This design was run with a modified .lib file in place of the original IHP SG13G2 PDK's. Gate delays, capacitances and power were changed (see the excerpt below), so these are not the results of the original IHP SG13G2. The PDK's .lef, .gds and wire RC files are unchanged.

[src/rtl/mem_arbiter_2p_if.sv]
// Bundle of the two requester handshakes and the single memory port for mem_arbiter_2p.
// With MEMARB_P1_WLOCK_EN defined the bundle also carries the port-1 write-error pulse.
interface mem_arbiter_2p_if #(
    parameter int DATA_W = 8,
    parameter int ADDR_W = 3
);
    logic              req0;
    logic              req1;
    logic              we0;
    logic              we1;
    logic [ADDR_W-1:0] addr0;
    logic [ADDR_W-1:0] addr1;
    logic [DATA_W-1:0] wdata0;
    logic [DATA_W-1:0] wdata1;
    logic              gnt0;
    logic              gnt1;
    logic              rvalid0;
    logic              rvalid1;
    logic [DATA_W-1:0] rdata0;
    logic [DATA_W-1:0] rdata1;
`ifdef MEMARB_P1_WLOCK_EN
    logic              werr1;
`endif
    logic              mem_cs;
    logic              mem_re;
    logic              mem_we;
    logic [ADDR_W-1:0] mem_addr;
    logic [DATA_W-1:0] mem_din;
    logic [DATA_W-1:0] mem_dout;

    // Requesters and the memory together form the "master" side.
    modport master (
        output req0, req1, we0, we1, addr0, addr1, wdata0, wdata1, mem_dout,
        input  gnt0, gnt1, rvalid0, rvalid1, rdata0, rdata1,
`ifdef MEMARB_P1_WLOCK_EN
        input  werr1,
`endif
        input  mem_cs, mem_re, mem_we, mem_addr, mem_din
    );

    modport slave (
        input  req0, req1, we0, we1, addr0, addr1, wdata0, wdata1, mem_dout,
        output gnt0, gnt1, rvalid0, rvalid1, rdata0, rdata1,
`ifdef MEMARB_P1_WLOCK_EN
        output werr1,
`endif
        output mem_cs, mem_re, mem_we, mem_addr, mem_din
    );
endinterface

[src/rtl/mem_arbiter_2p.sv]
// Two-port round-robin arbiter/sequencer for an 8x8 register-file memory with registered read.
// Optional MEMARB_P1_WLOCK_EN: port 1 becomes read-only; its writes are granted, suppressed, and flagged on werr1.
module mem_arbiter_2p #(
    parameter int DATA_W = 8,
    parameter int ADDR_W = 3
) (
    input logic              clock,
    input logic              reset,
    mem_arbiter_2p_if.slave  bus
);
    typedef enum logic [1:0] {
        IDLE    = 2'd0,
        ACCESS  = 2'd1,
        CAPTURE = 2'd2
    } state_t;

    typedef enum logic {
        PORT0 = 1'b0,
        PORT1 = 1'b1
    } port_t;

    state_t state, state_nxt;
    port_t  last_winner, last_winner_nxt;
    port_t  owner, owner_nxt;

    logic              gnt0_q, gnt0_nxt;
    logic              gnt1_q, gnt1_nxt;
    logic              rvalid0_q, rvalid0_nxt;
    logic              rvalid1_q, rvalid1_nxt;
    logic [DATA_W-1:0] rdata0_q, rdata0_nxt;
    logic [DATA_W-1:0] rdata1_q, rdata1_nxt;
    logic              mem_cs_q, mem_cs_nxt;
    logic              mem_re_q, mem_re_nxt;
    logic              mem_we_q, mem_we_nxt;
    logic [ADDR_W-1:0] mem_addr_q, mem_addr_nxt;
    logic [DATA_W-1:0] mem_din_q, mem_din_nxt;
`ifdef MEMARB_P1_WLOCK_EN
    logic              werr1_q, werr1_nxt;
`endif

    // Winner selection for the current IDLE cycle: a tie goes to the port that did not win last.
    logic              any_req;
    port_t             pick;
    logic              sel_we;
    logic [ADDR_W-1:0] sel_addr;
    logic [DATA_W-1:0] sel_wdata;
    logic              write_locked;

    always_comb begin
        any_req = bus.req0 | bus.req1;
        if (bus.req0 && bus.req1) begin
            pick = (last_winner == PORT0) ? PORT1 : PORT0;
        end else begin
            pick = bus.req1 ? PORT1 : PORT0;
        end
        sel_we    = (pick == PORT1) ? bus.we1    : bus.we0;
        sel_addr  = (pick == PORT1) ? bus.addr1  : bus.addr0;
        sel_wdata = (pick == PORT1) ? bus.wdata1 : bus.wdata0;
`ifdef MEMARB_P1_WLOCK_EN
        write_locked = (pick == PORT1) && sel_we;
`else
        write_locked = 1'b0;
`endif
    end

    always_comb begin
        // NOTE: every signal gets its default before the case so no path leaves one unassigned, which would infer a latch.
        state_nxt       = state;
        last_winner_nxt = last_winner;
        owner_nxt       = owner;
        gnt0_nxt        = 1'b0;
        gnt1_nxt        = 1'b0;
        rvalid0_nxt     = 1'b0;
        rvalid1_nxt     = 1'b0;
        rdata0_nxt      = rdata0_q;
        rdata1_nxt      = rdata1_q;
        mem_cs_nxt      = 1'b0;
        mem_re_nxt      = 1'b0;
        mem_we_nxt      = 1'b0;
        mem_addr_nxt    = '0;
        mem_din_nxt     = '0;
`ifdef MEMARB_P1_WLOCK_EN
        werr1_nxt       = 1'b0;
`endif

        unique case (state)
            IDLE: begin
                if (any_req) begin
                    gnt0_nxt        = (pick == PORT0);
                    gnt1_nxt        = (pick == PORT1);
                    last_winner_nxt = pick;
                    owner_nxt       = pick;
                    mem_addr_nxt    = sel_addr;
                    mem_din_nxt     = sel_wdata;
                    mem_re_nxt      = !sel_we;
                    mem_we_nxt      = sel_we && !write_locked;
                    mem_cs_nxt      = !write_locked;
`ifdef MEMARB_P1_WLOCK_EN
                    werr1_nxt       = write_locked;
`endif
                    state_nxt       = ACCESS;
                end
            end

            // The memory acts at the edge leaving ACCESS; the defaults clear every mem_* output here.
            // A suppressed port-1 write also has mem_re low, so it returns straight to IDLE.
            ACCESS: begin
                state_nxt = mem_re_q ? CAPTURE : IDLE;
            end

            CAPTURE: begin
                if (owner == PORT0) begin
                    rdata0_nxt  = bus.mem_dout;
                    rvalid0_nxt = 1'b1;
                end else begin
                    rdata1_nxt  = bus.mem_dout;
                    rvalid1_nxt = 1'b1;
                end
                state_nxt = IDLE;
            end

            default: begin
                state_nxt = IDLE;
            end
        endcase
    end

    always_ff @(posedge clock) begin
        if (reset) begin
            state       <= IDLE;
            last_winner <= PORT1;
            owner       <= PORT0;
            gnt0_q      <= 1'b0;
            gnt1_q      <= 1'b0;
            rvalid0_q   <= 1'b0;
            rvalid1_q   <= 1'b0;
            rdata0_q    <= '0;
            rdata1_q    <= '0;
            mem_cs_q    <= 1'b0;
            mem_re_q    <= 1'b0;
            mem_we_q    <= 1'b0;
            mem_addr_q  <= '0;
            mem_din_q   <= '0;
`ifdef MEMARB_P1_WLOCK_EN
            werr1_q     <= 1'b0;
`endif
        end else begin
            // NOTE: non-blocking assignments so every register samples the pre-edge values of the others.
            state       <= state_nxt;
            last_winner <= last_winner_nxt;
            owner       <= owner_nxt;
            gnt0_q      <= gnt0_nxt;
            gnt1_q      <= gnt1_nxt;
            rvalid0_q   <= rvalid0_nxt;
            rvalid1_q   <= rvalid1_nxt;
            rdata0_q    <= rdata0_nxt;
            rdata1_q    <= rdata1_nxt;
            mem_cs_q    <= mem_cs_nxt;
            mem_re_q    <= mem_re_nxt;
            mem_we_q    <= mem_we_nxt;
            mem_addr_q  <= mem_addr_nxt;
            mem_din_q   <= mem_din_nxt;
`ifdef MEMARB_P1_WLOCK_EN
            werr1_q     <= werr1_nxt;
`endif
        end
    end

    assign bus.gnt0     = gnt0_q;
    assign bus.gnt1     = gnt1_q;
    assign bus.rvalid0  = rvalid0_q;
    assign bus.rvalid1  = rvalid1_q;
    assign bus.rdata0   = rdata0_q;
    assign bus.rdata1   = rdata1_q;
    assign bus.mem_cs   = mem_cs_q;
    assign bus.mem_re   = mem_re_q;
    assign bus.mem_we   = mem_we_q;
    assign bus.mem_addr = mem_addr_q;
    assign bus.mem_din  = mem_din_q;
`ifdef MEMARB_P1_WLOCK_EN
    assign bus.werr1    = werr1_q;
`endif

    // Memory-port invariants: one operation at a time, chip select exactly when an operation runs.
    a_no_rw_overlap: assert property (@(posedge clock) disable iff (reset) !(mem_re_q && mem_we_q));
    a_cs_matches_op: assert property (@(posedge clock) disable iff (reset) mem_cs_q == (mem_re_q || mem_we_q));
    a_single_grant:  assert property (@(posedge clock) disable iff (reset) !(gnt0_q && gnt1_q));

endmodule

[src/flat_wrapper.sv]
// flat-port wrapper written by rule: the top's interface ports become plain ports
module mem_arbiter_2p_flat 
#(
    parameter int DATA_W = 8,
    parameter int ADDR_W = 3
)
  (clock, reset, bus_req0, bus_req1, bus_we0, bus_we1, bus_addr0, bus_addr1, bus_wdata0, bus_wdata1, bus_mem_dout, bus_gnt0, bus_gnt1, bus_rvalid0, bus_rvalid1, bus_rdata0, bus_rdata1, bus_mem_cs, bus_mem_re, bus_mem_we, bus_mem_addr, bus_mem_din);
  mem_arbiter_2p_if #(.DATA_W(DATA_W), .ADDR_W(ADDR_W)) bus_i ();
  input logic clock;
  input logic reset;
  input wire logic [$bits(bus_i.req0)-1:0] bus_req0;
  input wire logic [$bits(bus_i.req1)-1:0] bus_req1;
  input wire logic [$bits(bus_i.we0)-1:0] bus_we0;
  input wire logic [$bits(bus_i.we1)-1:0] bus_we1;
  input wire logic [$bits(bus_i.addr0)-1:0] bus_addr0;
  input wire logic [$bits(bus_i.addr1)-1:0] bus_addr1;
  input wire logic [$bits(bus_i.wdata0)-1:0] bus_wdata0;
  input wire logic [$bits(bus_i.wdata1)-1:0] bus_wdata1;
  input wire logic [$bits(bus_i.mem_dout)-1:0] bus_mem_dout;
  output wire logic [$bits(bus_i.gnt0)-1:0] bus_gnt0;
  output wire logic [$bits(bus_i.gnt1)-1:0] bus_gnt1;
  output wire logic [$bits(bus_i.rvalid0)-1:0] bus_rvalid0;
  output wire logic [$bits(bus_i.rvalid1)-1:0] bus_rvalid1;
  output wire logic [$bits(bus_i.rdata0)-1:0] bus_rdata0;
  output wire logic [$bits(bus_i.rdata1)-1:0] bus_rdata1;
  output wire logic [$bits(bus_i.mem_cs)-1:0] bus_mem_cs;
  output wire logic [$bits(bus_i.mem_re)-1:0] bus_mem_re;
  output wire logic [$bits(bus_i.mem_we)-1:0] bus_mem_we;
  output wire logic [$bits(bus_i.mem_addr)-1:0] bus_mem_addr;
  output wire logic [$bits(bus_i.mem_din)-1:0] bus_mem_din;
  assign bus_i.req0 = bus_req0;
  assign bus_i.req1 = bus_req1;
  assign bus_i.we0 = bus_we0;
  assign bus_i.we1 = bus_we1;
  assign bus_i.addr0 = bus_addr0;
  assign bus_i.addr1 = bus_addr1;
  assign bus_i.wdata0 = bus_wdata0;
  assign bus_i.wdata1 = bus_wdata1;
  assign bus_i.mem_dout = bus_mem_dout;
  assign bus_gnt0 = bus_i.gnt0;
  assign bus_gnt1 = bus_i.gnt1;
  assign bus_rvalid0 = bus_i.rvalid0;
  assign bus_rvalid1 = bus_i.rvalid1;
  assign bus_rdata0 = bus_i.rdata0;
  assign bus_rdata1 = bus_i.rdata1;
  assign bus_mem_cs = bus_i.mem_cs;
  assign bus_mem_re = bus_i.mem_re;
  assign bus_mem_we = bus_i.mem_we;
  assign bus_mem_addr = bus_i.mem_addr;
  assign bus_mem_din = bus_i.mem_din;
  mem_arbiter_2p #(.DATA_W(DATA_W), .ADDR_W(ADDR_W)) u_core (.clock(clock), .reset(reset), .bus(bus_i));
endmodule
[config.mk]
export PLATFORM = ihp-sg13g2
export DESIGN_NAME = mem_arbiter_2p_flat
export DESIGN_NICKNAME = d
export VERILOG_FILES = /design/src/rtl/mem_arbiter_2p_if.sv /design/src/rtl/mem_arbiter_2p.sv /design/src/flat_wrapper.sv
export SDC_FILE = /design/constraint.sdc
export NUM_CORES = 1
export LEC_CHECK = 0
export ABC_AREA = 0
export ABC_CLOCK_PERIOD_IN_PS = 2240
export BUFFER_PORTS_ARGS = -buffer_cell sg13g2_buf_2
export CORE_ASPECT_RATIO = 0.75
export CORE_MARGIN = 18
export CORE_UTILIZATION = 35
export CTS_BUF_LIST = sg13g2_buf_8
export DETAILED_ROUTE_END_ITERATION = 6
export LIB_FILES = /design/modified/sg13g2_stdcell_typ_1p20V_25C.lib
export PLACE_DENSITY = 0.68
export SETUP_SLACK_MARGIN = 0.5
export SYNTH_ARGS = -nofsm -noshare
export SYNTH_HDL_FRONTEND = slang
export SYNTH_SLANG_ARGS = --single-unit
export TNS_END_PERCENT = 100
[constraint.sdc]
create_clock -name clock -period 2.24 [get_ports clock]
set_input_delay 0 -clock clock [delete_from_list [all_inputs] [get_ports clock]]
set_output_delay 0 -clock clock [all_outputs]
set_load 0.005 [all_outputs]
[ihp-sg13g2_excerpts/config.mk]
# Excerpt of ihp-sg13g2/config.mk
# A value set with ?= is a default, which the design's own settings replace.
export DONT_USE_CELLS += \
sg13g2_lgcp_1 \
sg13g2_sighold \
sg13g2_slgcp_1 \
sg13g2_dfrbp_2
export IO_PLACER_V ?= Metal2
export IO_PLACER_H ?= Metal3
export CORE_MARGIN ?= 17.5
export PLACE_DENSITY ?= 0.65
export MIN_ROUTING_LAYER    ?= Metal2
export MAX_ROUTING_LAYER    ?= Metal5
[ihp-sg13g2_excerpts/tech.lef]
# Excerpt of ihp-sg13g2/lef/sg13g2_tech.lef
LAYER Metal2
  TYPE ROUTING ;
  DIRECTION VERTICAL ;
  PITCH 0.48 ;
  WIDTH 0.20 ;
END Metal2
LAYER Metal3
  TYPE ROUTING ;
  DIRECTION HORIZONTAL ;
  PITCH 0.42 ;
  WIDTH 0.20 ;
END Metal3
LAYER Metal4
  TYPE ROUTING ;
  DIRECTION VERTICAL ;
  PITCH 0.48 ;
  WIDTH 0.20 ;
END Metal4
LAYER Metal5
  TYPE ROUTING ;
  DIRECTION HORIZONTAL ;
  PITCH 0.42 ;
  WIDTH 0.20 ;
END Metal5
# Excerpt of ihp-sg13g2/lef/sg13g2_stdcell.lef
SITE CoreSite
  CLASS CORE ;
  SIZE 0.48 BY 3.78 ;
END CoreSite
[ihp-sg13g2_excerpts/setRC.tcl]
# Excerpt of ihp-sg13g2/setRC.tcl
# kohm/um and pF/um, for estimates until the routed wires are extracted.
set_layer_rc -layer Metal2 -resistance 2.53519E-03 -capacitance 1.69121E-04
set_layer_rc -layer Metal3 -resistance 1.54329E-03 -capacitance 1.82832E-04
set_layer_rc -layer Metal4 -resistance 6.31424E-04 -capacitance 1.66454E-04
set_layer_rc -layer Metal5 -resistance 6.84051E-04 -capacitance 8.57431E-05
set_wire_rc -signal -resistance 2.07259E-03 -capacitance 1.73072E-04
set_wire_rc -clock -resistance 2.48603E-03 -capacitance 1.44812E-04
[ihp-sg13g2_excerpts/modified/cells.lib]
/* modified .lib (not the original values) */
/* Excerpt of the modified library that the flow read. Cells: for some kinds of gate, the type with
   the most instances after synthesis of run 1. Some cells of the worst setup path after synthesis
   of run 1 are included. Delay tables are given for some arcs of that path, cut to the rows and
   columns near its slews and loads. Further tables are examples, with their first few index points
   only. Other cells, attributes and tables are omitted. */
/* /design/modified/sg13g2_stdcell_typ_1p20V_25C.lib (modified) */
library (sg13g2_stdcell_typ_1p20V_25C) {
  delay_model : table_lookup;
  capacitive_load_unit (1,pf);
  leakage_power_unit : "1pW";
  time_unit : "1ns";
  voltage_unit : "1V";
  nom_voltage : 1.2;
  power_lut_template (POWER_7x7ds1) {
    variable_1 : input_transition_time;
    variable_2 : total_output_net_capacitance;
  }
  lu_table_template (TIMING_DELAY_7x7ds1) {
    variable_1 : input_net_transition;
    variable_2 : total_output_net_capacitance;
  }
  power_lut_template (passive_POWER_7x1ds1) {
    variable_1 : input_transition_time;
  }
  cell (sg13g2_a21oi_1) {
    area : 9.072;
    cell_leakage_power : 152.254;
    pin (Y) {
      direction : "output";
      function : "!((A1*A2)+B1)";
      max_capacitance : 0.3;
      timing () {
        related_pin : "A1";
        timing_sense : negative_unate;
        timing_type : combinational;
        cell_rise (TIMING_DELAY_7x7ds1) {
          index_1 ("0.0966, 0.174, 0.3294");
          index_2 ("0.001, 0.0234, 0.039");
          values ( \
            "0.0682889, 0.198492, 0.283522", \
            "0.0815324, 0.224145, 0.310256", \
            "0.0979865, 0.269384, 0.361145" \
          );
        }
      }
      internal_power () {
        related_pin : "B1";
        rise_power (POWER_7x7ds1) {
          index_1 ("0.0186, 0.0966, 0.174");
          index_2 ("0.001, 0.0234, 0.039");
          values ( \
            "0.00273393, 0.0032794, 0.00322908", \
            "0.00266146, 0.00297601, 0.00303457", \
            "0.0028492, 0.00288269, 0.00295523" \
          );
        }
      }
    }
    pin (A1) {
      direction : "input";
      capacitance : 0.00346601;
    }
    pin (A2) {
      direction : "input";
      capacitance : 0.00350691;
    }
    pin (B1) {
      direction : "input";
      capacitance : 0.00331003;
    }
  }
  cell (sg13g2_and3_1) {
    area : 12.7008;
    cell_leakage_power : 239.059;
    pin (X) {
      direction : "output";
      function : "(A*B*C)";
      max_capacitance : 0.3;
      timing () {
        related_pin : "A";
        timing_sense : positive_unate;
        timing_type : combinational;
        cell_rise (TIMING_DELAY_7x7ds1) {
          index_1 ("0.0186, 0.0966");
          index_2 ("0.001, 0.0234");
          values ( \
            "0.137548, 0.253227", \
            "0.186201, 0.302662" \
          );
        }
      }
    }
    pin (A) {
      direction : "input";
      capacitance : 0.00223143;
    }
    pin (B) {
      direction : "input";
      capacitance : 0.00221268;
    }
    pin (C) {
      direction : "input";
      capacitance : 0.00221978;
    }
  }
  cell (sg13g2_buf_1) {
    area : 7.2576;
    cell_leakage_power : 130.174;
    pin (X) {
      direction : "output";
      function : "A";
      max_capacitance : 0.3;
      timing () {
        related_pin : "A";
        timing_sense : positive_unate;
        timing_type : combinational;
        cell_rise (TIMING_DELAY_7x7ds1) {
          index_1 ("0.0186, 0.0966");
          index_2 ("0.001, 0.0234, 0.039");
          values ( \
            "0.0427428, 0.0991709, 0.136646", \
            "0.0713579, 0.128336, 0.165872" \
          );
        }
      }
    }
    pin (A) {
      direction : "input";
      capacitance : 0.00192388;
    }
  }
  cell (sg13g2_dfrbpq_1) {
    area : 48.9888;
    cell_leakage_power : 525.831;
    pin (Q) {
      direction : "output";
      function : "IQ";
      max_capacitance : 0.3;
      timing () {
        related_pin : "CLK";
        timing_sense : non_unate;
        timing_type : rising_edge;
        cell_rise (TIMING_DELAY_7x7ds1) {
          index_1 ("0.0186, 0.0966");
          index_2 ("0.001, 0.0234");
          values ( \
            "0.153186, 0.217125", \
            "0.190005, 0.254508" \
          );
        }
      }
    }
    pin (CLK) {
      direction : "input";
      capacitance : 0.00227114;
      internal_power () {
        rise_power (passive_POWER_7x1ds1) {
          index_1 ("0.0186, 0.0966");
          values ( \
            "0.00916884, 0.00884821" \
          );
        }
      }
    }
    pin (D) {
      direction : "input";
      capacitance : 0.00116409;
    }
    pin (RESET_B) {
      direction : "input";
      capacitance : 0.00417106;
    }
    ff (IQ,IQN) {
      clear : "RESET_B'";
      clocked_on : "CLK";
      next_state : "D";
    }
  }
  cell (sg13g2_inv_1) {
    area : 5.4432;
    cell_leakage_power : 99.5451;
    pin (Y) {
      direction : "output";
      function : "!(A)";
      max_capacitance : 0.3;
      timing () {
        related_pin : "A";
        timing_sense : negative_unate;
        timing_type : combinational;
        cell_rise (TIMING_DELAY_7x7ds1) {
          index_1 ("0.0186, 0.0966, 0.174");
          index_2 ("0.001, 0.0234, 0.039");
          values ( \
            "0.0211816, 0.0874438, 0.131981", \
            "0.0410284, 0.1312, 0.177512", \
            "0.0509431, 0.165861, 0.217574" \
          );
        }
      }
    }
    pin (A) {
      direction : "input";
      capacitance : 0.00321154;
    }
  }
  cell (sg13g2_nand3_1) {
    area : 9.072;
    pin (Y) {
      direction : "output";
      function : "!(A*B*C)";
      max_capacitance : 0.3;
      timing () {
        related_pin : "C";
        timing_sense : negative_unate;
        timing_type : combinational;
        cell_fall (TIMING_DELAY_7x7ds1) {
          index_1 ("0.0966, 0.174");
          index_2 ("0.001, 0.0234");
          values ( \
            "0.1318, 0.355783", \
            "0.158824, 0.397791" \
          );
        }
      }
    }
    pin (A) {
      direction : "input";
      capacitance : 0.00325414;
    }
    pin (B) {
      direction : "input";
      capacitance : 0.00340072;
    }
    pin (C) {
      direction : "input";
      capacitance : 0.00336646;
    }
  }
  cell (sg13g2_nand4_1) {
    area : 10.8864;
    cell_leakage_power : 114.465;
    pin (Y) {
      direction : "output";
      function : "!(A*B*C*D)";
      max_capacitance : 0.3;
    }
    pin (A) {
      direction : "input";
      capacitance : 0.00324426;
    }
    pin (B) {
      direction : "input";
      capacitance : 0.00340168;
    }
    pin (C) {
      direction : "input";
      capacitance : 0.00342285;
    }
    pin (D) {
      direction : "input";
      capacitance : 0.00338925;
    }
  }
  cell (sg13g2_nor2_1) {
    area : 7.2576;
    cell_leakage_power : 101.996;
    pin (Y) {
      direction : "output";
      function : "!(A+B)";
      max_capacitance : 0.3;
    }
    pin (A) {
      direction : "input";
      capacitance : 0.00264539;
    }
    pin (B) {
      direction : "input";
      capacitance : 0.00253958;
    }
  }
  cell (sg13g2_nor2b_1) {
    area : 9.072;
    pin (Y) {
      direction : "output";
      function : "!(A+!B_N)";
      max_capacitance : 0.3;
      timing () {
        related_pin : "B_N";
        timing_sense : positive_unate;
        timing_type : combinational;
        cell_rise (TIMING_DELAY_7x7ds1) {
          index_1 ("0.0186, 0.0966");
          index_2 ("0.001, 0.0234");
          values ( \
            "0.0711717, 0.201167", \
            "0.104375, 0.234615" \
          );
        }
      }
    }
    pin (A) {
      direction : "input";
      capacitance : 0.00254343;
    }
    pin (B_N) {
      direction : "input";
      capacitance : 0.00197136;
    }
  }
  cell (sg13g2_o21ai_1) {
    area : 9.072;
    cell_leakage_power : 254.546;
    pin (Y) {
      direction : "output";
      function : "!((A1+A2)*B1)";
      max_capacitance : 0.3;
      timing () {
        related_pin : "A1";
        timing_sense : negative_unate;
        timing_type : combinational;
        cell_rise (TIMING_DELAY_7x7ds1) {
          index_1 ("0.0186, 0.0966");
          index_2 ("0.001, 0.0234, 0.039");
          values ( \
            "0.0668415, 0.223627, 0.330984", \
            "0.0953483, 0.256032, 0.363672" \
          );
        }
      }
      internal_power () {
        related_pin : "B1";
        rise_power (POWER_7x7ds1) {
          index_1 ("0.0186, 0.0966");
          index_2 ("0.001, 0.0234");
          values ( \
            "0.00212315, 0.002767", \
            "0.00193088, 0.00247109" \
          );
        }
      }
    }
    pin (A1) {
      direction : "input";
      capacitance : 0.00300068;
    }
    pin (A2) {
      direction : "input";
      capacitance : 0.00297313;
    }
    pin (B1) {
      direction : "input";
      capacitance : 0.00285657;
    }
  }
  cell (sg13g2_tiehi) {
    area : 7.2576;
    cell_leakage_power : 60.3887;
    pin (L_HI) {
      direction : "output";
      function : "1";
    }
  }
}
(results with the modified .lib)
Word-level counts from Yosys, hierarchy flattened:

Index checks and enable logic that the tools add are counted.

* flip-flop bits (word level): 38

* bitwise gates (word level): 6
* reduce and logical (&&, ||, !) cells: 9
* eq/ne operators: 3
* multiplexer cells: 12

Operators by type and width (count)
* two-way mux 8 bit: 1
* two-way mux 1 bit: 7
* AND reduction 2 bit: 3
* inverter 1 bit: 5
* two-way mux 2 bit: 2
* case mux 2 bit (2 select lines): 1
* OR reduction 2 bit: 2
* two-way mux 3 bit: 1
* OR reduction 3 bit: 1
* equality test 2 x 1 -> 1 bit (second input constant): 1
* equality test 2 bit (second input constant): 1
* logical NOT 2 bit: 1
* inequality test 2 x 1 -> 1 bit (second input constant): 1
* logical AND 1 bit: 1
* logical NOT 1 bit: 1
* bitwise OR 1 bit: 1

Logic depth before layout (Yosys ltp):

Gate-level depths: netlist of run 1.

* word-level depth: 4
* mapped depth: 5

Least setup slack after synthesis of run 1:

Ideal clock, no wire load.

* path kind: register -> register
* start: reg u_core.state[1]
* end: reg u_core.rdata1_q[5], in the netlist u_core.bus.rdata1[5]
* setup slack: 1.315 ns
* arrival time: 0.803 ns
* data required time: 2.118 ns
* buffers on the path: 2
* stages on the path, launching flop included: 6
* path through: dfrbpq_1 -> nor2b_1 -> buf_1 -> buf_1 -> nand3_1 -> a21oi_1

* word-level cells in the longest chain between the ends: 2

RTL lines
* from (decl): RTL line mem_arbiter_2p.sv:22 `state_t state, state_nxt;`
* from (signal assigned): RTL line mem_arbiter_2p.sv:149 `state <= state_nxt;`
* equality test 2 bit: RTL line mem_arbiter_2p.sv:86 `unique case (state)`
* AND reduction 2 bit (no line)
* to (signal assigned): RTL line mem_arbiter_2p.sv:157 `rdata1_q <= rdata1_nxt;`
* to (decl): RTL line mem_arbiter_2p.sv:31 `logic [DATA_W-1:0] rdata1_q, rdata1_nxt;`

No other way between the ends.
A chain may end at the register's enable or synchronous reset.

Final worst setup path of run 1:

* start: reg u_core.state[1]
* end: reg u_core.mem_din_q[3], in the netlist u_core.bus.mem_din[3]

* word-level cells in the longest chain between the ends: 3

RTL lines
* logical NOT 2 bit: RTL line mem_arbiter_2p.sv:86
* inverter 1 bit (no line)
* OR reduction 3 bit (no line)
* to (signal assigned): RTL line mem_arbiter_2p.sv:162 `mem_din_q <= mem_din_nxt;`
* to (decl): RTL line mem_arbiter_2p.sv:36 `logic [DATA_W-1:0] mem_din_q, mem_din_nxt;`

No other way between the ends.

Cells and area after synthesis of run 1, for the excerpt's cell types:

Cells by type
* dfrbpq_1: count 38, total area 1861.6 µm²
* o21ai_1: count 20, total area 181.4 µm²
* a21oi_1: count 17, total area 154.2 µm²
* inv_1: count 17, total area 92.5 µm²
* nand4_1: count 11, total area 119.8 µm²
* nand3_1: count 11, total area 99.8 µm²
* buf_1: count 11, total area 79.8 µm²
* nor2_1: count 3, total area 21.8 µm²
* and3_1: count 2, total area 25.4 µm²
* nor2b_1: count 2, total area 18.1 µm²
* tiehi: count 1, total area 7.3 µm²
* other types (9): count 30, total area 313.9 µm²
* total: count 163, total area 2975.6 µm²

Worst setup path after synthesis of run 1, arc by arc:

Ideal clock, no wire load.

* path kind: register -> register
* launch clock arrival: 0.0000 ns

Arc by arc
* dfrbpq_1: arc CLK->Q, transitions rise->rise, input transition 0.0000 ns, fanout 6, load 0.0192 pF, cell delay 0.1963 ns, output arrival 0.1963 ns
* nor2b_1: arc B_N->Y, transitions rise->rise, input transition 0.0853 ns, fanout 1, load 0.0020 pF, cell delay 0.1051 ns, output arrival 0.3014 ns
* buf_1: arc A->X, transitions rise->rise, input transition 0.0438 ns, fanout 7, load 0.0230 pF, cell delay 0.1076 ns, output arrival 0.4089 ns
* buf_1: arc A->X, transitions rise->rise, input transition 0.0879 ns, fanout 10, load 0.0349 pF, cell delay 0.1528 ns, output arrival 0.5617 ns
* nand3_1: arc C->Y, transitions rise->fall, input transition 0.1293 ns, fanout 1, load 0.0035 pF, cell delay 0.1689 ns, output arrival 0.7306 ns
* a21oi_1: arc A1->Y, transitions fall->rise, input transition 0.1130 ns, fanout 1, load 0.0012 pF, cell delay 0.0720 ns, output arrival 0.8026 ns

* arrival time: 0.8026 ns
* data required time: 2.1181 ns
* setup slack: 1.3155 ns

(results with the modified .lib)
==> results of run 1 <==
==> metal layers <==
metal	vias to the layer above	routed length, um	track usage [%]
Metal5	-	0	0
Metal4	0	79	0
Metal3	19	3100	9.85
Metal2	598	3370	13.7
Metal1	787	-	-
==> worst paths after layout <==
check	startpoint	endpoint	slack [ns]	cells past startpoint
setup / recovery	u_core.state[1]	u_core.bus.mem_din[3]	0.87	4
hold / removal	bus_addr1[0]	u_core.bus.mem_addr[0]	0.03	3
setup reg to reg	u_core.state[1]	u_core.bus.mem_din[3]	0.87	4
hold reg to reg	u_core.bus.mem_re	u_core.state[1]	0.26	2
==> tightest hold or removal path, cell delays in order <==
cell and delay (ns):
buf_2 0.05, inv_1 0.03, o21ai_1 0.05
==> logic make-up after synthesis <==
group | count (synthesis)
and+or+nand+nor | 54
AOI/OAI and AO/OA | 40
DFF | 38
buffers and inverters | 30
other | 1
==> final cells by class <==
class	instances	area [sq um]	share of cell area, %
flip-flops and latches	38	1860	45.4
multi-input cells	94	911	22.2
repair buffers	84	735	17.9
tie cells	38	276	6.73
clock buffers	9	212	5.18
inverters	17	92.5	2.26
clock inverters	2	10.9	0.266
==> placed cells by master, fill, tap and decap left out, types with 2 or more instances in the layout <==
cell and count:
a21o_1 3, tiehi 38, dfrbpq_1 38, nor2_1 3, nor2b_1 2, nand4_1 11
a21oi_1 17, inv_1 19, buf_2 69, buf_1 15, nand3_1 11, nand2b_1 4
nand2_1 9, nand3b_1 9, and3_1 2, o21ai_1 20, buf_8 9
==> sequential cells by signal, summed over array words and instances, names as in the netlist, 2 cells and up <==
name / cells
u_core.state: 2
u_core.bus.rdata0: 8
u_core.bus.mem_addr: 3
u_core.bus.mem_din: 8
u_core.bus.rdata1: 8
==> per-stage QoR <==
stage	setup WS [ns]	hold WS [ns]	total power, mW	std cells	utilization [%]
CTS	0.822	0.0204	1.40	282	51.1
detailed placement	0.848	0.168	0.900	271	48.3
floorplan	1.32	0.107	0.847	200	-
global placement	0.945	0.166	0.898	271	48.3
global route	0.682	0.0250	1.44	282	51.1
finish	0.868	0.0266	1.39	282	51.1
==> power by group <==
group | switching [mW] | internal (mW) | total [mW]
Combinational | 0.0503 | 0.0511 | 0.101
Sequential | 0.00689 | 0.788 | 0.795
Clock | 0.153 | 0.336 | 0.490
Total | 0.211 | 1.17 | 1.39
==> reports/qor.yml, run 1 <==
grt_overflow: 0
yosysMostFrequentCell: "dfrbpq_1"
cp_slowest_cell: "nand3_1"
ys_ff_latch: 38
ir_drop_mv: 3.66
worstPathArrival_ns: 1.38
clockBufferDepth: 2
grt_pass1_vias: 1530
avgViaCountPerCell: 4.98
critical_path_buf_inv_count: 1
hold_class: "input port to flip-flop"
period_needed_ns: 1.37
tritoncts: "built"
critPathMaxFanout: 7
diodes: 0
tap_cells: 0
synthSimpleGateAreaFrac_pct: 18.0
htree_num_levels: 3
hold_viol: 0
track_usage_pct: 5.80
syn_inst: 163
power_density_mw_per_mm2: 338
start_util_pct: 37.1
cts_buffers: 9
cp.required_ns: 2.24
endpoint_kind: "flip-flop"
synth_top_area_share_pct: 62.6
critPathTopFamily: "simple AND/OR/NAND/NOR gates"
num-fill-cells: 478
skew_ns: 0.00201
grt_pass1_wl_um: 10300
worstSkewPairLatency_ns: 0.14
clk_pin_slew_ns: 0.02
ant_nets: 0
synth_area_leaders: "dfrbpq_1, o21ai_1, a21oi_1, nand4_1, nand3b_1"
layout.nets: 318
ys_types: 20
area_delta_synth_final_pct: 37.7
syn_area_per_cell_sq_um: 18.3
synth_compound_area_share_pct: 12.6
synthMuxAreaShare_pct: 0
tns_ns: 0
hpwl_um: 5360
grt_max_degree: 9
status: "finished, final reports clean"
grt_setup_unrepaired: "no"
cts_num_sinks: 38
port_buffers: 69
tightest_slew_ns: 0.428
power_leakage_nw: 282
hold_buffers: 0
timing.final.crit_share_pct: 61.2
syn_area_sq_mm: 0.00298
path_class: "flip-flop to flip-flop"
yosysTopAreaCell: "dfrbpq_1"
drv_fanout: 0
synth_comb_area_leader: "simple AND/OR/NAND/NOR gates"
wl_per_cell_um: 23.2
die-height_um: 116
maxCapViolCount: 0
routed_wl_um: 6550
slew_headroom_pct: 82.9
max_freq_mhz: 729
cpPeakStageDelay_ns: 0.50
cts_root_buf: "buf_8"
gp_congestion: 0.552
path_cells: "nor3_2, nand3_1, buf_1, o21ai_1"
postCtsSetupBuffers: 0
seq_area_frac_synth_pct: 62.6
cts-resized-gates: 0
drv_slew: 0
dpl_cell_area_sq_mm: 0.00388
start_kind: "flip-flop"
drc_errors: 0
rows: 20
ios: 70
synth-xor-area-share_pct: 0
synth_warnings: 1
num_vias: 1404
ys.flop_type: "dfrbpq_1"
synthTopCellsByCount: "dfrbpq_1, o21ai_1, a21oi_1, inv_1"
dr.pass1.iters: 4
drive_gt1_share_pct: 28.0
die-area_sq_mm: 0.0165
die_x_um: 142
final-setup-viol-count: 0
antenna_found_initial: 0
coreArea_sq_mm: 0.00802
drt-initial-drc-count: 92
fin_area_sq_mm: 0.00410
No activity file was read; power rests on OpenSTA's default activity.
==> run 2: changes to the inputs <==
--- a/config.mk
+++ b/config.mk
@@ -5,8 +5,8 @@
 export SDC_FILE = /design/constraint.sdc
 export NUM_CORES = 1
 export LEC_CHECK = 0
-export ABC_AREA = 0
-export ABC_CLOCK_PERIOD_IN_PS = 2240
+export ABC_AREA = 1
+export ABC_CLOCK_PERIOD_IN_PS = 1100
 export BUFFER_PORTS_ARGS = -buffer_cell sg13g2_buf_2
 export CORE_ASPECT_RATIO = 0.75
 export CORE_MARGIN = 18
@@ -14,7 +14,7 @@
 export CTS_BUF_LIST = sg13g2_buf_8
 export DETAILED_ROUTE_END_ITERATION = 6
 export LIB_FILES = /design/modified/sg13g2_stdcell_typ_1p20V_25C.lib
-export PLACE_DENSITY = 0.68
+export PLACE_DENSITY = 0.7
 export SETUP_SLACK_MARGIN = 0.5
 export SYNTH_ARGS = -nofsm -noshare
 export SYNTH_HDL_FRONTEND = slang
==> constraint.sdc (replaced) <==
create_clock -name clock -period 1.1 [get_ports clock]
set_input_delay 0 -clock clock [delete_from_list [all_inputs] [get_ports clock]]
set_output_delay 0 -clock clock [all_outputs]
set_load 0.005 [all_outputs]
(results with the modified .lib)
==> reports/qor.yml, run 2 <==
die-height_um: 116  # about the same
synth_top_area_share_pct: 61.8  # was 62.6%
maxCapViolCount: 0  # unchanged
grt_max_degree: 9  # unchanged
most-common-layout-cells: "buf_2, tiehi, dfrbpq_1, nor2_2, nor2_1"  # was buf_2, dfrbpq_1, tiehi, o21ai_1, inv_1
drive_gt1_share_pct: 49.2  # was 28.0%
hold_class: "input port to flip-flop"  # unchanged
cts_buffers: 9  # unchanged
hold_viol: 0  # unchanged
area_delta_synth_final_pct: 59.4  # was 37.7%
seqPwrFrac_pct: 54.1  # was 57.3%
gp_congestion: 0.482  # was 0.552
rr_worst_depth: 6  # was 4
die_x_um: 143  # was 142 um
drt-initial-drc-count: 55  # was 92
tightest_slew_ns: 0.190  # was 0.428 ns
coreArea_sq_mm: 0.00846  # was 0.00802 sq mm
tns_ns: 0  # unchanged
clockBufferDepth: 2  # unchanged
hold_path_depth: 3  # unchanged
status: "finished, final reports clean"  # unchanged
clkPwrFrac_pct: 35.0  # was 35.3%
dr.pass1.iters: 4  # unchanged
yosysMostFrequentCell: "nor2_1"  # was dfrbpq_1
synth_area_leaders: "dfrbpq_1, nor2_1, nor3_1, nor2b_1, a21oi_1"  # was dfrbpq_1, o21ai_1, a21oi_1, nand4_1, nand3b_1
syn_area_per_cell_sq_um: 17.6  # was 18.3 sq um
cpPeakStageDelay_ns: 0.20  # was 0.50 ns
yosysTopAreaCell: "dfrbpq_1"  # unchanged
ys.flop_type: "dfrbpq_1"  # unchanged
syn_area_sq_mm: 0.00301  # was 0.00298 sq mm
synth_warnings: 1  # unchanged
max_freq_mhz: 1270  # was 729 MHz
cp.required_ns: 1.11  # was 2.24 ns
critical_path_buf_inv_count: 3  # was 1
layout_setup_ws_ns: 0.315  # was 0.868 ns
holdWs_ns: 0.0327  # was 0.0266 ns
start_util_pct: 35.6  # was 37.1%
drv_slew: 0  # unchanged
path_class: "flip-flop to flip-flop"  # unchanged
period_needed_ns: 0.785  # was 1.37 ns
power_leakage_nw: 284  # was 282 nW
ys_ff_latch: 38  # unchanged
clk_pin_slew_ns: 0.02  # about the same
num_vias: 1543  # was 1404
power_density_mw_per_mm2: 624  # was 338 mW/mm^2
routed_wl_um: 6850  # was 6550 um
final_util_pct: 56.7  # was 51.1%
grt_overflow: 0  # unchanged
antenna_found_initial: 0  # unchanged
ant_nets: 0  # unchanged
num-fill-cells: 449  # was 478
hpwl_um: 4810  # was 5360 um
avgViaCountPerCell: 4.75  # was 4.98
slew_headroom_pct: 92.4  # was 82.9%
hp-start: "bus_mem_dout[7]"  # was bus_addr1[0]
rows: 21  # was 20
p_sw_uw: 499  # was 211 uW
critPathTopFamily: "simple AND/OR/NAND/NOR gates"  # unchanged
drv_fanout: 0  # unchanged
htree_num_levels: 3  # unchanged
ir_drop_mv: 4.44  # was 3.66 mV
layout.nets: 356  # was 318
seq_area_frac_synth_pct: 61.8  # was 62.6%
syn_inst: 171  # was 163
grt_pass1_vias: 1601  # was 1530
skew_ns: 0.00346  # was 0.00201 ns
final-setup-viol-count: 0  # unchanged
grt_setup_unrepaired: "yes"  # was no
mostFrequentLayoutCell: "buf_2"  # unchanged
path_cells: "nor2_2, inv_2, nor3_2, inv_2, buf_2, nor3_2"  # was nor3_2, nand3_1, buf_1, o21ai_1
cp_slowest_cell: "dfrbpq_2"  # was nand3_1
diodes: 0  # unchanged
critPathMaxFanout: 4  # was 7
tap_cells: 0  # unchanged
drc_errors: 0  # unchanged
ios: 70  # unchanged
power_switching_share_pct: 16.7  # was 15.2%
worstSkewPairLatency_ns: 0.14  # about the same
endpoint_kind: "flip-flop"  # unchanged
port_buffers: 69  # unchanged
timing.final.crit_share_pct: 71.4  # was 61.2%
start_kind: "flip-flop"  # unchanged
reg2reg_to: "u_core.bus.mem_we"  # was u_core.bus.mem_din[3]
hold_end: "u_core.bus.rdata0[7]"  # was u_core.bus.mem_addr[0]
grt_pass1_wl_um: 10000  # was 10300 um
tritoncts: "built"  # unchanged
synthTopCellsByCount: "nor2_1, dfrbpq_1, nor3_1"  # was dfrbpq_1, o21ai_1, a21oi_1, inv_1
ys_types: 18  # was 20
hold_buffers: 0  # unchanged
track_usage_pct: 5.52  # was 5.80%
cts_root_buf: "buf_8"  # unchanged
dp_slack_ns: 0.206  # was 0.848 ns
die-area_sq_mm: 0.0166  # was 0.0165 sq mm
timing.rr.start: "u_core.state[0]"  # was u_core.state[1]
wl_per_cell_um: 21.1  # was 23.2 um
worstPathArrival_ns: 0.80  # was 1.38 ns
cts_num_sinks: 38  # unchanged
reg2reg_slack_ns: 0.31  # was 0.87 ns
intPower_mw: 2.49  # was 1.17 mW
finalPower_mw: 2.99  # was 1.39 mW
comb_power_share_pct: 10.8  # was 7.3%
[run 2: cell types whose count changed after synthesis, sizes merged, moves of 7 or more]
cell and change:
nand2 -8, o21ai -19, nor2 +50, nand3 -11, nor3 +28, nand4 -11, buf -7, nor2b +20
inv -8, a21oi -7, nand3b -9
[run 2: cell type report]
class	count	area, sq um	area share (%)
Multi-Input combinational cell	117	1200	25.1
Clock buffer	9	212	4.43
Sequential cell	38	1870	39.0
Timing Repair Buffer	107	1120	23.4
Inverter	9	74.4	1.55
Clock inverter	7	38.1	0.794
Tie cell	38	276	5.75
[run 2: worst max path at each step]
stage	startpoint	end	depth (start not counted)
floorplan	u_core.owner	u_core.bus.rdata0[7]	5
finish	u_core.state[0]	u_core.bus.mem_we	6
detailed placement	u_core.state[1]	u_core.bus.rdata0[4]	5
global route	u_core.state[0]	u_core.bus.mem_din[0]	6
global placement	u_core.state[1]	u_core.bus.rdata0[4]	5
CTS	u_core.state[1]	u_core.bus.rdata0[2]	6
[run 2: what timing repair did]
| action | CTS | global route |
|---|---|---|
| hold endpoints to repair | 0 | 0 |
| gates resized for setup | 51 | 13 |
| pin swaps | 30 | 9 |
| endpoints found under the setup margin | 35 | 36 |
| setup buffers | 20 | 5 |
[run 2: power by group through the flow]
stage | Clock (mW) | Combinational [mW] | Sequential [mW]
floorplan | 0 | 0.135 | 1.63
global placement | 0 | 0.221 | 1.63
detailed placement | 0 | 0.223 | 1.63
CTS | 1.06 | 0.295 | 1.62
global route | 1.12 | 0.353 | 1.62
finish | 1.05 | 0.324 | 1.62
[run 2: cell families after synthesis]
group	after synthesis	synth area share, %
DFF	38	61.8
and+or+nand+nor	106	29.4
AOI/OAI and AO/OA	11	3.50
buffers and inverters	15	5.00
other	1	0.241
[run 2: worst min-delay path, stage by stage]
cell	delay, ns
buf_2	0.06
nor2_2	0.05
nor3_1	0.03
[run 2: stage by stage]
| step | area, sq um | instances |
|---|---|---|
| after floorplan | 3420 | 208 |
| after global placement | 4020 | 284 |
| after detailed placement | 4020 | 284 |
| after CTS | 4700 | 320 |
| after global routing | 4800 | 325 |
| final | 4800 | 325 |
[run 2: layer usage]
metal | up-vias | wire, um | global-route usage [%]
Metal5 | - | 0 | 0
Metal4 | 0 | 218 | 0
Metal3 | 30 | 2620 | 8.47
Metal2 | 665 | 4010 | 14.2
Metal1 | 848 | - | -
==> run 3: changes to the inputs <==
--- a/config.mk
+++ b/config.mk
@@ -6,7 +6,7 @@
 export NUM_CORES = 1
 export LEC_CHECK = 0
 export ABC_AREA = 1
-export ABC_CLOCK_PERIOD_IN_PS = 1100
+export ABC_CLOCK_PERIOD_IN_PS = 800
 export BUFFER_PORTS_ARGS = -buffer_cell sg13g2_buf_2
 export CORE_ASPECT_RATIO = 0.75
 export CORE_MARGIN = 18
@@ -14,7 +14,7 @@
 export CTS_BUF_LIST = sg13g2_buf_8
 export DETAILED_ROUTE_END_ITERATION = 6
 export LIB_FILES = /design/modified/sg13g2_stdcell_typ_1p20V_25C.lib
-export PLACE_DENSITY = 0.7
+export PLACE_DENSITY = 0.67
 export SETUP_SLACK_MARGIN = 0.5
 export SYNTH_ARGS = -nofsm -noshare
 export SYNTH_HDL_FRONTEND = slang
==> constraint.sdc (replaced) <==
create_clock -name clock -period 0.8 [get_ports clock]
set_input_delay 0 -clock clock [delete_from_list [all_inputs] [get_ports clock]]
set_output_delay 0 -clock clock [all_outputs]
set_load 0.005 [all_outputs]
(results with the modified .lib)
==> reports/qor.yml, run 3 (synthesis results as in run 2) <==
maxCapViolCount: 0  # unchanged
cp_slowest_cell: "dfrbpq_2"  # unchanged
cp.required_ns: 0.82  # was 1.11 ns
drt-initial-drc-count: 48  # was 55
avgViaCountPerCell: 4.50  # was 4.75
hold_buffers: 0  # unchanged
start_util_pct: 35.6  # unchanged
grt_overflow: 0  # unchanged
drive_gt1_share_pct: 54.4  # was 49.2%
die_x_um: 143  # unchanged
rows: 21  # unchanged
clockBufferDepth: 2  # unchanged
holdWs_ns: 0.0378  # was 0.0327 ns
hold_class: "input port to flip-flop"  # unchanged
diodes: 0  # unchanged
grt_pass1_wl_um: 10500  # was 10000 um
crit_top_cell: "buf_2"
cts_num_sinks: 38  # unchanged
die-area_sq_mm: 0.0166  # unchanged
worstPathArrival_ns: 0.80  # about the same
drv_fanout: 0  # unchanged
intPower_mw: 3.44  # was 2.49 mW
tap_cells: 0  # unchanged
power_density_mw_per_mm2: 839  # was 624 mW/mm^2
critPathMaxFanout: 5  # was 4
clkPwrFrac_pct: 35.0  # about the same
grt_util_metal2_pct: 15.2  # was 14.2%
p_sw_uw: 700  # was 499 uW
instances_no_fill: 338  # was 325
power_switching_share_pct: 16.9  # was 16.7%
hpwl_um: 4920  # was 4810 um
track_usage_pct: 5.79  # was 5.52%
antenna_found_initial: 0  # unchanged
tritoncts: "built"  # unchanged
coreArea_sq_mm: 0.00846  # unchanged
ant_nets: 0  # unchanged
area_delta_synth_final_pct: 64.0  # was 59.4%
start_kind: "flip-flop"  # unchanged
busiest_layer: "Metal2"  # unchanged
drc_errors: 0  # unchanged
skew_ns: 0.00397  # was 0.00346 ns
port_buffers: 69  # unchanged
gp_congestion: 0.491  # was 0.482
routed_wl_um: 7140  # was 6850 um
ios: 70  # unchanged
final-setup-viol-count: 0  # unchanged
metal4_usage_pct: 0  # unchanged
dp.cells: 289  # was 284
tns_ns: 0  # unchanged
worstSkewPairLatency_ns: 0.14  # about the same
ir_drop_mv: 5.78  # was 4.44 mV
most-common-layout-cells: "buf_2, tiehi, nor2_2, buf_1, dfrbpq_1"  # was buf_2, tiehi, dfrbpq_1, nor2_2, nor2_1
grt_pass1_vias: 1651  # was 1601
num-fill-cells: 464  # was 449
seqPwrFrac_pct: 53.9  # was 54.1%
clk_pin_slew_ns: 0.02  # about the same
dr.pass1.iters: 4  # unchanged
layout.nets: 369  # was 356
final_util_pct: 58.3  # was 56.7%
timing.final.crit_share_pct: 98.0  # was 71.4%
htree_num_levels: 3  # unchanged
die-height_um: 116  # unchanged
reg2reg_slack_ns: 0.02  # was 0.31 ns
num_vias: 1521  # was 1543
power_leakage_nw: 272  # was 284 nW
tightest_slew_ns: 0.170  # was 0.190 ns
drv_slew: 0  # unchanged
metal3_usage_pct: 8.65  # was 8.47%
period_needed_ns: 0.784  # was 0.785 ns
slew_headroom_pct: 93.2  # was 92.4%
grt_setup_unrepaired: "yes"  # unchanged
cpPeakStageDelay_ns: 0.18  # was 0.20 ns
status: "finished, final reports clean"  # unchanged
cts_root_buf: "buf_8"  # unchanged
multi_input_area_sq_mm: 0.00129  # was 0.00120 sq mm
register_area_sq_mm: 0.00188  # was 0.00187 sq mm
grt_max_degree: 9  # unchanged
comb_power_share_pct: 11.1  # was 10.8%
hold_viol: 0  # unchanged
endpoint_kind: "flip-flop"  # unchanged
wl_per_cell_um: 21.1  # about the same
mostFrequentLayoutCell: "buf_2"  # unchanged
path_cells: "buf_2, nor2_2, buf_2, inv_4, buf_2, nor3_2, nor3_2"  # was nor2_2, inv_2, nor3_2, inv_2, buf_2, nor3_2
cts_buffers: 9  # unchanged
max_freq_mhz: 1280  # was 1270 MHz
path_class: "flip-flop to flip-flop"  # unchanged
==> run 3: layer usage <==
metal,part of all wire (%),vias to the layer above,wire length (um)
Metal3,37,10,2610
Metal5,0,-,0
Metal4,1.1,0,81
Metal1,-,868,-
Metal2,62,643,4440
==> run 3: worst paths after layout <==
| kind | startpoint | to | cells past startpoint |
|---|---|---|---|
| worst min-delay path | bus_mem_dout[5] | u_core.bus.rdata0[5] | 3 |
| worst max register to register | u_core.state[0] | u_core.bus.rdata1[7] | 7 |
| worst max-delay path | u_core.state[0] | u_core.bus.rdata1[7] | 7 |
| worst min register to register | u_core.bus.rdata1[5] | u_core.bus.rdata1[5] | 2 |
==> run 3: power by group through the flow <==
stage | sequential, mW | combinational, mW | clock [mW]
after floorplan | 2.24 | 0.187 | 0
after global placement | 2.24 | 0.315 | 0
after detailed placement | 2.24 | 0.316 | 0
after CTS | 2.23 | 0.406 | 1.46
after global routing | 2.24 | 0.500 | 1.54
final | 2.23 | 0.459 | 1.45
==> run 3: layout make-up <==
| type | instances | share of cell area (%) |
|---|---|---|
| Clock buffer | 9 | 4.30 |
| Sequential cell | 38 | 38.1 |
| Clock inverter | 7 | 0.772 |
| Timing Repair Buffer | 120 | 23.6 |
| Tie cell | 38 | 5.59 |
| Inverter | 9 | 1.43 |
| Multi-Input combinational cell | 117 | 26.1 |
==> run 3: repair_timing <==
item,CTS,global route
pin swaps,13,11
resized for setup,43,31
endpoints found under the setup margin,72,72
setup buffers,24,9
gates cloned,0,0
==> run 3: critical path, delay by kind of cell (launching register included) <==
kind          cells  cell delay, ns
simple gates      3            0.20
buf+inv           4            0.29
flops             1            0.18
==> run 3: stage by stage <==
| step | power, mW | worst slack, ns | area, sq um |
|---|---|---|---|
| 6_report | 4.14 | 0.0164 | 4940 |
| 5_1_grt | 4.28 | -0.0149 | 4940 |
| 4_1_cts | 4.10 | 0.0602 | 4750 |
| 3_5_place_dp | 2.56 | 0.00701 | 4080 |
| 3_3_place_gp | 2.56 | 0.0337 | 4080 |
| 2_1_floorplan | 2.43 | 0.0832 | 3430 |
